==> config.mk <==
export PLATFORM = asap7
export DESIGN_NAME = hazard_ctrl
export DESIGN_NICKNAME = d
export VERILOG_FILES = /design/src/rtl/hazard_ctrl_pkg.sv /design/src/rtl/hazard_ctrl_sat_counter.sv /design/src/rtl/hazard_ctrl.sv
export SDC_FILE = /design/constraint.sdc
export NUM_CORES = 1
export LEC_CHECK = 0
export CORE_MARGIN = 1
export CORE_UTILIZATION = 58
export CORNER = BC
export CTS_BUF_LIST = BUFx4_ASAP7_75t_R BUFx8_ASAP7_75t_R
export DETAILED_ROUTE_END_ITERATION = 7
export DONT_BUFFER_PORTS = 1
export GPL_TIMING_DRIVEN = 0
export PLACE_DENSITY = 0.79
export SYNTH_ARGS = -nofsm -noshare
export SYNTH_HDL_FRONTEND = slang
export SYNTH_HIERARCHICAL = 1
export SYNTH_MINIMUM_KEEP_SIZE = 0
export SYNTH_SLANG_ARGS = --single-unit
export TNS_END_PERCENT = 20
==> constraint.sdc <==
# times in ps, capacitances in fF
create_clock -name clk_i -period 580 [get_ports clk_i]
set_clock_uncertainty 15 [all_clocks]
set_input_delay 145 -clock clk_i [delete_from_list [all_inputs] [get_ports clk_i]]
set_output_delay 145 -clock clk_i [all_outputs]
set_load 5 [all_outputs]
==> src/rtl/hazard_ctrl_pkg.sv <==
// Shared types and widths for the pipeline hazard controller.
// Holds the FSM encoding, register-index and counter widths, and the load-use test.
package hazard_ctrl_pkg;

   localparam int REG_IDX_W = 5;
   localparam int CNT_W     = 16;

   typedef enum logic {
      ST_RUN     = 1'b0,
      ST_MC_WAIT = 1'b1
   } state_e;

   // A load in EX whose destination feeds the instruction in ID; x0 never hazards.
   function automatic logic load_use_hazard(
      input logic                 id_valid,
      input logic                 ex_memread,
      input logic [REG_IDX_W-1:0] ex_rd,
      input logic [REG_IDX_W-1:0] rs1,
      input logic [REG_IDX_W-1:0] rs2
   );
      return id_valid & ex_memread & (ex_rd != '0) & ((ex_rd == rs1) | (ex_rd == rs2));
   endfunction

endpackage

==> src/rtl/hazard_ctrl_sat_counter.sv <==
// Saturating up-counter: counts enabled cycles, sticks at all-ones.
module sat_counter
   import hazard_ctrl_pkg::*;
#(
   parameter int W = CNT_W
) (
   input  logic         i_clk,
   input  logic         i_rst_n,
   input  logic         i_inc,
   output logic [W-1:0] o_count
);

   logic [W-1:0] r_count;
   logic         w_at_max;

   assign w_at_max = &r_count;

   always_ff @(posedge i_clk) begin
      if (!i_rst_n) begin
         r_count <= '0;
      end else if (i_inc && !w_at_max) begin
         r_count <= r_count + W'(1);
      end
   end

   assign o_count = r_count;

endmodule

==> src/rtl/hazard_ctrl.sv <==
// Pipeline hazard controller: multi-cycle stalls, load-use stalls and branch flushes,
// with saturating stall/flush event counters.
module hazard_ctrl
   import hazard_ctrl_pkg::*;
(
   input  logic                 clk_i,
   input  logic                 rst_i,
   input  logic                 id_valid_i,
   input  logic [REG_IDX_W-1:0] id_rs1_i,
   input  logic [REG_IDX_W-1:0] id_rs2_i,
   input  logic                 id_ex_memread_i,
   input  logic [REG_IDX_W-1:0] id_ex_rd_i,
   input  logic                 ex_mc_req_i,
   input  logic                 mc_done_i,
   input  logic                 branch_taken_i,
   output logic                 pc_write_o,
   output logic                 if_id_write_o,
   output logic                 id_ex_write_o,
   output logic                 if_id_flush_o,
   output logic                 id_ex_flush_o,
   output logic                 ex_mem_bubble_o,
   output logic                 mc_start_o,
   output logic                 busy_o,
   output logic [CNT_W-1:0]     stall_cnt_o,
   output logic [CNT_W-1:0]     flush_cnt_o
);

   state_e r_state;
   state_e w_state_nxt;
   logic   w_load_use;

   assign w_load_use = load_use_hazard(id_valid_i, id_ex_memread_i, id_ex_rd_i,
                                       id_rs1_i, id_rs2_i);

   always_ff @(posedge clk_i) begin
      if (!rst_i) begin
         r_state <= ST_RUN;
      end else begin
         r_state <= w_state_nxt;
      end
   end

   // Priority in RUN: multi-cycle request, then load-use, then branch flush.
   always_comb begin
      w_state_nxt     = r_state;
      pc_write_o      = 1'b1;
      if_id_write_o   = 1'b1;
      id_ex_write_o   = 1'b1;
      if_id_flush_o   = 1'b0;
      id_ex_flush_o   = 1'b0;
      ex_mem_bubble_o = 1'b0;
      mc_start_o      = 1'b0;

      if (!rst_i) begin
         w_state_nxt   = ST_RUN;
         pc_write_o    = 1'b0;
         if_id_write_o = 1'b0;
         id_ex_write_o = 1'b0;
      end else begin
         case (r_state)
            ST_RUN: begin
               if (ex_mc_req_i) begin
                  mc_start_o      = 1'b1;
                  pc_write_o      = 1'b0;
                  if_id_write_o   = 1'b0;
                  id_ex_write_o   = 1'b0;
                  ex_mem_bubble_o = 1'b1;
                  w_state_nxt     = ST_MC_WAIT;
               end else if (w_load_use) begin
                  pc_write_o    = 1'b0;
                  if_id_write_o = 1'b0;
                  id_ex_flush_o = 1'b1;
               end else if (branch_taken_i) begin
                  if_id_flush_o = 1'b1;
               end
            end
            ST_MC_WAIT: begin
               if (mc_done_i) begin
                  w_state_nxt = ST_RUN;
               end else begin
                  pc_write_o      = 1'b0;
                  if_id_write_o   = 1'b0;
                  id_ex_write_o   = 1'b0;
                  ex_mem_bubble_o = 1'b1;
               end
            end
         endcase
      end
   end

   assign busy_o = (r_state == ST_MC_WAIT);

   sat_counter #(.W(CNT_W)) u_stall_cnt (
      .i_clk   (clk_i),
      .i_rst_n (rst_i),
      .i_inc   (~pc_write_o),
      .o_count (stall_cnt_o)
   );

   sat_counter #(.W(CNT_W)) u_flush_cnt (
      .i_clk   (clk_i),
      .i_rst_n (rst_i),
      .i_inc   (if_id_flush_o),
      .o_count (flush_cnt_o)
   );

endmodule

==> run metrics, run 1 <==
outcome finished, final reports clean; CTS Sinks 33; proportion of layout cells with a drive suffix above 1 between 20% and 30%; CP Capture Type output pin; Final Worst Setup Slack around 160 ps; leakage 21.1 nW; reg-to-reg endpoint u_stall_cnt/o_count[15]; DR iter-0 viols 29; CP max stage delay 26 ps; most numerous cell in the Yosys netlist INVx1; root buf cell BUFx4; #FFs+latches synth 33; area leader, netlist DFFHQNx1; CP cell instances OR2x2 -> OA211x2 -> BUFx2 -> INVx1 -> AOI21x1 -> BUFx2; die area between 80 and 90 um^2; Setup Fix Bufs, Post-CTS 0; H-tree levels 2; Synth Cell Area a little over 30 um^2; fmax between 2000 and 2500 MHz; Remaining Overflow, GRT 0; r2r setup slk approximately 300 ps; Port Buffer Count 0; CTS clk-pin slew, worst paths around 16 ps; CORE AREA a little over 50 um^2; vias in the first global route approximately 2000; Vias 2253; pre-CTS setup slack 158 ps; Worst Setup EP pc_write_o; wire length per cell ~1.9 um; Final Hold Slack 26.9 ps; first-pass GRT wire length about 900 um; Max Root-Sink Buffers 2; Slowest-stage cell, CP BUFx2; VDD IR max 1.44 mV; most frequent cell on the critical path BUFx2; synthesis warning total 34; Startpoint Class input pin; final setup vio count 0; Ports 62; RSZ-0062 raised after global routing false; initial core utilization 60.9%; Final Core Density about two thirds; largest cells by area after synthesis DFFHQNx1 31%, AO31x2 6.0%, AO21x1 5.3%, INVx1 5.1%, OR5x1 4.9%; final hold violations 0; Pre-Repair DR Iteration Count 4; Max Slew Vio Count 0; post-synthesis net count around 270; NumNets Final between 200 and 300; Max transition margin approximately 80%; Total Routed Length about 570 um; Die H 9.33 um; TNS Setup 0 ps; CTS Buf Count 5; # Max-Cap Violations 0; DIE WIDTH about 9.3 um; post-DP HPWL roughly 450 um; sequential fraction of the synthesis area ~30%; largest net degree at the start of global routing 16; FP Rows 26; TritonCTS clock tree done; # diodes 0; antenna viol nets, final 0; r2r startpoint busy_o; WP data arrival between 200 and 300 ps; Hold Crit Class reg2reg; Tcrit/Tclk final around 73%; gr usage total around 8%; synthesis-to-finish area growth 7.21%; worst setup path start mc_done_i; Resized Gates After CTS 0; Syn Inst Count 243; Top FF cell, synth DFFHQNx1; GPL Wtd Cong slightly below 0.6; Worst-Skew Late Latency roughly 40 ps; FF-to-FF path depth 9; asr flop ratio synth 0%; min cycle time layout 421 ps; DRC Markers 0; Pwr Density about 4900 mW/mm^2; Synth top area share between 30% and 40%; most frequent cells after synthesis 36 x INVx1, 33 x DFFHQNx1, 19 x AO21x1; Post-CTS Hold Buffers 0; Synth Area per Inst approximately 0.13 um^2; Critical Path RT 420 ps; kind of critical path in2out; worst-path maximum fanout 2; measured slew at the worst slew-check pin approximately 65 ps; Netlist cell types 33; Vias/cell 7.44
cell usage in the layout (no fill, tap or decap), drive strengths merged, types with 2 or more instances in the layout:
cell / instances
OA211: 6
OR3: 8
AOI211: 2
AND3: 22
OR4: 12
AND5: 5
NAND2: 11
OR5: 13
AOI21: 7
OR2: 9
AO21: 19
BUF: 16
OA21: 5
NOR3: 6
AOI221: 2
NOR2: 8
XNOR2: 10
INV: 41
DFFHQN: 33
AND4: 3
AND2: 4
AO31: 8
per-stage QoR:
step	cell area, um^2	std cells	total power, mW
4_1_cts	33.4	303	0.163
3_3_place_gp	32.7	295	0.110
3_5_place_dp	32.7	295	0.110
2_1_floorplan	31.1	243	0.108
6_report	33.4	303	0.162
5_1_grt	33.4	303	0.166
kinds of logic after synthesis:
group / Yosys count / share of synthesized area [%]
buffers and inverters: 49 / 8.99
AND/OR/NAND/NOR: 101 / 34.0
AO/OA/AOI/OAI: 50 / 20.6
XOR/XNOR: 10 / 5.43
flip-flops: 33 / 30.9
flip-flops by register name, summed over array words and instances (netlist names):
| register | count |
|---|---|
| u_stall_cnt/o_count | 16 |
| u_flush_cnt/o_count | 16 |
| busy_o | 1 |
report_power, final:
| part | internal (mW) | switching, mW |
|---|---|---|
| combinational | 0.00731 | 0.0108 |
| sequential | 0.0870 | 0.00147 |
| clock | 0.0258 | 0.0300 |
| total | 0.120 | 0.0423 |
cell type report:
type,instances,area (um^2)
Sequential cell,33,9.62
Multi-Input combinational cell,161,18.7
Tap cell,52,1.52
Clock inverter,2,0.117
Clock buffer,6,0.612
Inverter,39,1.75
Buffer,10,1.05
Fill cell,264,17.8
worst max-delay path, delay by kind of cell:
| family | cells | cell delay, ps |
|---|---|---|
| AOI/OAI and AO/OA | 2 | 42 |
| buffers and inverters | 3 | 60 |
| and+or+nand+nor | 1 | 13 |
worst min-delay path by stage:
stage,start,to,cells after the start
after floorplan,u_flush_cnt/o_count[15],u_flush_cnt/o_count[15],1
after global placement,u_stall_cnt/o_count[15],u_stall_cnt/o_count[15],1
after detailed placement,u_stall_cnt/o_count[15],u_stall_cnt/o_count[15],1
after CTS,u_stall_cnt/o_count[15],u_stall_cnt/o_count[15],1
after global routing,u_stall_cnt/o_count[15],u_stall_cnt/o_count[15],1
final,u_stall_cnt/o_count[15],u_stall_cnt/o_count[15],1
per-layer routing:
layer  share of wire [%]  wire length (um)  global-route usage, %  up-vias
M7                     0                 0                      0        -
M6                     0                 0                      0        0
M5                   3.7                21                   2.25        0
M4                    17                95                   5.53       23
M3                    43               244                   14.3      181
M2                    37               212                   17.5     1172
M1                     -                 -                      -      877
No activity file was read; power rests on OpenSTA's default activity.
==> run 2: changes to the inputs <==
Settings changed: PLACE_DENSITY 0.79 to 0.82.
Clock period 580 ps to 370 ps, I/O delays scaled along.
==> run metrics, run 2 (same netlist as run 1, synthesis figures left out) <==
Slowest-stage cell, CP DFFHQNx1; DR iter-0 viols 45 (+55%); Remaining Overflow, GRT 0 (unchanged); Clk network pwr share 37.6% (+3.2 points); most frequent cell on the critical path BUFx2; proportion of layout cells with a drive suffix above 1 28.3% (unchanged); Vias 2288 (+1.6%); final hold violations 0 (unchanged); Worst-Skew Late Latency 41 ps (about the same); leakage 21.3 nW (+0.64%); H-tree levels 2 (unchanged); Pre-Repair DR Iteration Count 4 (unchanged); DRC Markers 0 (unchanged); CTS Sinks 33 (unchanged); Resized Gates After CTS 0 (unchanged); min cycle time layout 329 ps; Tcrit/Tclk final roughly nine tenths; CTS clk-pin slew, worst paths 17 ps (about the same); Startpoint Class register; initial core utilization 60.9% (unchanged); antenna viol nets, final 0 (unchanged); vias in the first global route 2116 (+4.3%); Final Hold Slack 26.2 ps (-0.744 ps); Port Buffer Count 0 (unchanged); post-DP HPWL 471 um (+3.8%); commonest cells after routing, fill and taps aside 36 x INVx1, 33 x DFFHQNx1, 19 x AO21x1; gr usage total 8.55% (+0.51 points); Filler Cells Inserted 267 (+1.1%); worst-path maximum fanout 5 (+3); synthesis-to-finish area growth 7.63%; root buf cell BUFx4; Total Routed Length 596 um (+4.0%); VDD IR max 1.62 mV (+12%); # Max-Cap Violations 0 (unchanged); CORE AREA 51.2 um^2 (unchanged); GPL Wtd Cong 0.558 (-4.1%); die area 87.0 um^2 (unchanged); first-pass GRT wire length 966 um (+6.3%); Post-CTS Hold Buffers 0 (unchanged); fmax a little over 3000 MHz; Combinational Power Share 10.6% (-0.6 points); WP data arrival 221 ps (-40 ps); Max transition margin 79.2% (-0.46 points); sequential share of power 51.8% (-2.7 points); NumNets Final 272 (unchanged); RSZ-0062 raised after global routing false; outcome finished, final reports clean; Hold Crit Class reg2reg; CP Capture Type output pin; FP Rows 26 (unchanged); largest net degree at the start of global routing 16 (unchanged); DIE WIDTH 9.33 um (unchanged); CP cell instances INVx2 -> OA211x2 -> BUFx2 -> INVx1 -> AOI21x1 -> BUFx2; kind of critical path reg2out; TNS Setup 0 ps (unchanged); Vias/cell 7.55 (+1.6%); Setup Fix Bufs, Post-CTS 0 (unchanged); Max Root-Sink Buffers 2 (unchanged); sw frac 25.4% (-0.68 points); Ports 62 (unchanged); Psw 0.0679 mW (+61%); measured slew at the worst slew-check pin 66.5 ps (+1.46 ps); # diodes 0 (unchanged); P_int 0.200 mW (+66%); Max Slew Vio Count 0 (unchanged); most common cell after layout, fill and taps aside INVx1; Die H 9.33 um (unchanged); TritonCTS clock tree done; Critical Path RT 263 ps (-157 ps); CTS Buf Count 5 (unchanged); final setup vio count 0 (unchanged); wire length per cell 1.97 um (+4.0%); CP max stage delay 50 ps (+23 ps); Pwr Density 7990 mW/mm^2 (+64%)
==> run 2: cell count changes in the layout (fill, tap and decap cells not counted), sizes merged <==
cell / previous run / this run
BUF: 16 / 17
INV: 41 / 40
==> run 2: area by class of cell <==
cell class	count	area (um^2)	share of cell area [%]
sequential	33	9.62	28.7
clock buffer	7	0.787	2.35
buffer	10	1.05	3.13
multi-input combinational	161	18.7	55.9
clock inverter	1	0.0729	0.217
inverter	39	1.75	5.22
tap	52	1.52	4.52
==> run 2: metal layers <==
| layer | GRT usage [%] | vias to the layer above | share of wire [%] | wire, um |
|---|---|---|---|---|
| M6 | 0 | 0 | 0 | 0 |
| M7 | 0 | - | 0 | 0 |
| M4 | 5.86 | 28 | 16 | 98 |
| M3 | 16.0 | 176 | 44 | 265 |
| M1 | - | 877 | - | - |
| M5 | 2.20 | 0 | 2.9 | 17 |
| M2 | 17.9 | 1207 | 36 | 215 |
==> run 2: path summary, 6_finish.rpt <==
path                           start                       to  slack [ps]  cells past startpoint
max                           busy_o               pc_write_o          41                      6
min          u_stall_cnt/o_count[15]  u_stall_cnt/o_count[15]          26                      1
min reg2reg  u_stall_cnt/o_count[15]  u_stall_cnt/o_count[15]          26                      1
max reg2reg                   busy_o  u_stall_cnt/o_count[15]          88                      9
==> run 2: power groups by stage <==
stage | combinational, mW | sequential [mW] | clock (mW)
after floorplan | 0.0268 | 0.143 | 0
after global placement | 0.0284 | 0.143 | 0
after detailed placement | 0.0286 | 0.143 | 0
after CTS | 0.0286 | 0.139 | 0.101
after global routing | 0.0295 | 0.139 | 0.105
final | 0.0285 | 0.139 | 0.101
==> run 2: through the flow <==
step	instances	worst slack (ps)	total power, mW	cell area [um^2]	util, %
after detailed placement	295	28.4	0.172	32.7	63.8
after CTS	303	42.2	0.268	33.5	65.5
after floorplan	243	40.9	0.170	31.1	-
after global placement	295	28.6	0.172	32.7	63.8
after global routing	303	35.2	0.273	33.5	65.5
final	303	41.2	0.268	33.5	65.5
==> run 2: worst max-delay path, delay by kind of cell, from the launching register on <==
kind / cells / cell delay (ps)
buf+inv: 4 / 81
flops: 1 / 50
compound gates: 2 / 48
